==> src/rtl/dmem_arbiter.sv <==
// dmem_arbiter: two-port arbiter in front of a 256-word asynchronous-read data memory.
// Port 0 has priority; port 1 is forced through after MAX_WAIT stalled cycles.
`default_nettype none

module dmem_arbiter #(
  parameter int DATA_WIDTH = 32,
  parameter int ADDR_WIDTH = 32,
  parameter int MAX_WAIT   = 4
) (
  input  logic                  clk,
  input  logic                  reset,
  input  logic                  req0_valid,
  input  logic                  req0_we,
  input  logic [ADDR_WIDTH-1:0] req0_addr,
  input  logic [DATA_WIDTH-1:0] req0_wdata,
  output logic                  req0_ready,
  output logic                  rsp0_valid,
  output logic [DATA_WIDTH-1:0] rsp0_rdata,
  output logic                  rsp0_err,
  input  logic                  req1_valid,
  input  logic                  req1_we,
  input  logic [ADDR_WIDTH-1:0] req1_addr,
  input  logic [DATA_WIDTH-1:0] req1_wdata,
  output logic                  req1_ready,
  output logic                  rsp1_valid,
  output logic [DATA_WIDTH-1:0] rsp1_rdata,
  output logic                  rsp1_err,
  output logic                  mem_WE,
  output logic [ADDR_WIDTH-1:0] mem_A,
  output logic [DATA_WIDTH-1:0] mem_WD,
  input  logic [DATA_WIDTH-1:0] mem_RD
);

  localparam logic [3:0] c_max_wait = 4'(MAX_WAIT);

  logic                  gnt0, gnt1, force1, bad0, bad1;
  logic [3:0]            wait1_d, wait1_q;
  logic                  rsp0_valid_d, rsp0_valid_q, rsp0_err_d, rsp0_err_q;
  logic                  rsp1_valid_d, rsp1_valid_q, rsp1_err_d, rsp1_err_q;
  logic [DATA_WIDTH-1:0] rsp0_rdata_d, rsp0_rdata_q, rsp1_rdata_d, rsp1_rdata_q;

  always_comb begin
    bad0   = (req0_addr[1:0] != 2'b00) || (req0_addr[ADDR_WIDTH-1:10] != '0);
    bad1   = (req1_addr[1:0] != 2'b00) || (req1_addr[ADDR_WIDTH-1:10] != '0);
    force1 = req1_valid && (wait1_q == c_max_wait);
    gnt0   = !reset && req0_valid && !force1;
    gnt1   = !reset && req1_valid && (!req0_valid || force1);

    // The counter only grows while port 1 is actively being stalled.
    if (!req1_valid || gnt1) begin
      wait1_d = 4'd0;
    end else begin
      wait1_d = wait1_q + 4'd1;
    end

    mem_WE = 1'b0;
    mem_A  = '0;
    mem_WD = '0;
    if (gnt0) begin
      mem_WE = req0_we && !bad0;
      mem_A  = req0_addr;
      mem_WD = req0_wdata;
    end else if (gnt1) begin
      mem_WE = req1_we && !bad1;
      mem_A  = req1_addr;
      mem_WD = req1_wdata;
    end

    rsp0_valid_d = gnt0;
    rsp0_err_d   = gnt0 && bad0;
    rsp0_rdata_d = (gnt0 && !req0_we && !bad0) ? mem_RD : '0;
    rsp1_valid_d = gnt1;
    rsp1_err_d   = gnt1 && bad1;
    rsp1_rdata_d = (gnt1 && !req1_we && !bad1) ? mem_RD : '0;
  end

  always_ff @(posedge clk) begin
    if (reset) begin
      wait1_q      <= 4'd0;
      rsp0_valid_q <= 1'b0;
      rsp0_err_q   <= 1'b0;
      rsp0_rdata_q <= '0;
      rsp1_valid_q <= 1'b0;
      rsp1_err_q   <= 1'b0;
      rsp1_rdata_q <= '0;
    end else begin
      wait1_q      <= wait1_d;
      rsp0_valid_q <= rsp0_valid_d;
      rsp0_err_q   <= rsp0_err_d;
      rsp0_rdata_q <= rsp0_rdata_d;
      rsp1_valid_q <= rsp1_valid_d;
      rsp1_err_q   <= rsp1_err_d;
      rsp1_rdata_q <= rsp1_rdata_d;
    end
  end

  assign req0_ready = gnt0;
  assign req1_ready = gnt1;
  assign rsp0_valid = rsp0_valid_q;
  assign rsp0_err   = rsp0_err_q;
  assign rsp0_rdata = rsp0_rdata_q;
  assign rsp1_valid = rsp1_valid_q;
  assign rsp1_err   = rsp1_err_q;
  assign rsp1_rdata = rsp1_rdata_q;

endmodule

`default_nettype wire

==> config.mk <==
export PLATFORM = ihp-sg13g2
export DESIGN_NAME = dmem_arbiter
export DESIGN_NICKNAME = d
export VERILOG_FILES = /design/src/rtl/dmem_arbiter.sv
export SDC_FILE = /design/constraint.sdc
export NUM_CORES = 1
export LEC_CHECK = 0
export BUFFER_PORTS_ARGS = -buffer_cell sg13g2_buf_1
export CORE_MARGIN = 20
export CORE_UTILIZATION = 48
export DETAILED_ROUTE_END_ITERATION = 12
export PLACE_DENSITY = 0.87
export SLEW_MARGIN = 10
export SYNTH_ARGS = -nofsm -noshare
export SYNTH_HDL_FRONTEND = slang
export SYNTH_SLANG_ARGS = --single-unit
==> constraint.sdc <==
create_clock -name clk -period 2.24 [get_ports clk]
set_input_delay 0.224 -clock clk [delete_from_list [all_inputs] [get_ports clk]]
set_output_delay 0.224 -clock clk [all_outputs]
set_load 0.05 [all_outputs]
==> impl_results.md <==
- Sequential area share after synthesis: 48.7%
- Min cycle time layout: 2.08 ns
- Standard-cell rows: 31
- Clk Latency, worst-skew pair: 0.33 ns
- Primary FF master, synth: dfrbpq_1
- Largest family of logic cells by synthesized area: simple AND/OR/NAND/NOR gates
- Grt peak-use layer: Metal2
- Setup CP Type: reg2out
- Fmax: 481 MHz
- Final ANT Viol Nets: 0
- Avg Inst Size Synth: 19.2 µm²
- Clk slew on worst S/H paths: 0.03 ns
- Total track usage: 11.7%
- CP Data Arrival Time: 1.86 ns
- Num Clock Sinks: 72
- Worst endpoint required time: 2.02 ns
- Clk root buf: buf_4
- Mux share of post-synthesis cell area: 0%
- RSZ-0062 raised after global routing: no
- Wire length of the first global-routing pass: 33.6 mm
- Most frequent cells in the layout: buf_1, inv_1, dfrbpq_1, tiehi, a22oi_1
- Total Wirelength: 23.2 mm
- Die area: 26500 µm²
- Commonest non-fill, non-tap cell in the layout: buf_1
- Worst hold path class: in2reg
- Vias per Instance: 5.26
- Max_slew headroom: 89.2%
- Synth warn: 1
- Well Taps: 0
- Layout Skew: 0.00470 ns
- Synth top area share: 48.7%
- PwrDens: 294 nW/µm²
- Num CTS Buffers: 17
- Vias in the first global route: 4266
- Startpoint types: flop
- Layout cell share with drive strength beyond 1: 12.5%
- # port buffers: 300
- DRT Metal2 WL: 10.8 mm
- Max-fanout violation count: 1
- Core area: 14300 µm²
- # setup viols final: 0
- Cell variety after synth: 28
- Most used cell, CP: buf_1
- Area Growth Syn to Fin: 42.8%
- Routed vias: 4155
- Ports: 301
- Compound-gate portion of the synthesized area: 10.1%
- Starting Density: 50.5%
- Syn Inst Count: 378
- Critical Path End Type: primary output
- Initial antenna violation count: 0
- Clock Path Buffers: 2
- Crit-path cells: or4_1, a21o_2, inv_8, buf_1, buf_1, buf_1, a22oi_1, inv_1, buf_8
- Final period util: 92.9%
- Detailed Routing Iterations Pass 1: 4
- H-tree depth: 4
- Largest net degree at the start of global routing: 17
- Violated checks: fanout limit
- Leakage Power: 324 nW
- WL Metal3: 11.3 mm
- GRT Residual Overflow: 0
- Placed wire-length estimate: 20.5 mm
- Avg WL per Cell: 29.4 µm
- Setup TNS: 0 ns
- Setup bufs post-CTS: 0
- Status: complete, but fails checks
- Area contributors post-synth: dfrbpq_1, nor4_2, a22oi_1, inv_1, buf_8
- Worst slew pin tran: 0.270 ns
- Simple-gate share of the synthesized area: 23.1%
- CP peak stage delay: 0.24 ns
- Synthesized cell area: 7240 µm²
- Antenna diodes: 0
- Metal3 usage: 19.5%
- Slowest CP cell: a21o_2
- Grt Metal4 use: 0.708%
- CTS tree: built
- Power, Total: 3.04 mW
- Die height: 163 µm
- DR iter-0 viols: 361
- Synth area leader: dfrbpq_1
- Die width: 163 µm
- Max-cap violation count: 0
- Final-stage net count: 950
- Peak VDD IR: 5480 µV
- Hold Fails Final Rpt: 0
- Drt drc: 0
- Critical path peak fanout: 8
- Metal2 Use GR: 27.8%
- Yosys reg bits: 72
- WL Metal4: 1.10 mm
- Hold buffers post-CTS: 0
- Slew Limit Fails: 0
- XOR/XNOR Fraction of Synth Area: 0.602%
- RePlAce Congestion: 0.732
-- worst max-delay path: cells and delay by family (launching register included) --
family	cells	cell delay (ns)
AO/OA/AOI/OAI	2	0.35
buffers and inverters	6	0.72
flip-flops	1	0.23
AND/OR/NAND/NOR	1	0.23
-- power by group --
part | total (mW) | switching (mW) | internal [mW]
Sequential | 1.74 | 0.00154 | 1.74
Clock | 0.885 | 0.337 | 0.548
Combinational | 0.412 | 0.286 | 0.125
-- sequential cells by signal (all words and copies together), names as in the netlist --
signal	cells
rsp1_valid	1
rsp0_err	1
rsp1_rdata	32
rsp0_rdata	32
rsp1_err	1
rsp0_valid	1
wait1_q	4
-- cell usage after synthesis, types with 2 or more instances --
library cell and n:
buf_2 6, nor2_1 4, nand2_1 3, nand3_1 2, nor4_1 16, buf_1 8
buf_4 9, nand2b_1 2, buf_8 11, dfrbpq_1 72, nor4_2 61, and2_1 2
a22oi_1 64, buf_16 4, inv_1 99, a21o_1 2, xnor2_1 2
-- cell type report --
cell class                 instances  area, µm²
sequential                        72       3530
timing repair buffer             354       2830
inverter                         102        575
clock buffer                      17        392
fill                             617       4000
clock inverter                     8       43.5
tie                               72        523
multi-input combinational        165       2450
-- kinds of logic (layout without fill, tap and decap cells) --
group,Yosys count,after routing
buf+inv,140,481
flops,72,72
simple gates,95,95
xor+xnor,3,3
compound gates,67,67
other cells,1,72
-- what timing repair did --
action / in CTS / in global routing
endpoints found under the hold margin: 0 / 0
endpoints found under the setup margin: 0 / 4
resized for setup: 0 / 1
-- through the flow --
stage                     setup WS [ns]  utilization [%]  cell area [µm²]  instances  hold WS, ns
after CTS                         0.107             72.1            10300        790       0.0766
after floorplan                   0.814                -             7760        449        0.303
after global placement            0.584             69.1             9900        765        0.318
final                             0.160             72.1            10300        790       0.0867
after detailed placement          0.465             69.1             9900        765        0.346
after global routing             0.0286             72.1            10300        790       0.0720
-- worst paths after layout --
| kind | start | endpoint | slack [ns] | cells past startpoint |
|---|---|---|---|---|
| worst max-delay path | wait1_q[0] | mem_WD[20] | 0.16 | 9 |
| worst min-delay path | mem_RD[6] | rsp1_rdata[6] | 0.09 | 3 |
| worst min register to register | wait1_q[0] | wait1_q[0] | 0.35 | 1 |
| worst max register to register | wait1_q[0] | rsp0_rdata[30] | 0.70 | 6 |
-- routing by layer --
metal | up-vias | share of wire, %
Metal3 | 162 | 49
Metal4 | 2 | 4.8
Metal5 | - | 0
Metal2 | 1874 | 47
Metal1 | 2117 | -
Note: power is estimated with default switching activity, not from simulation.
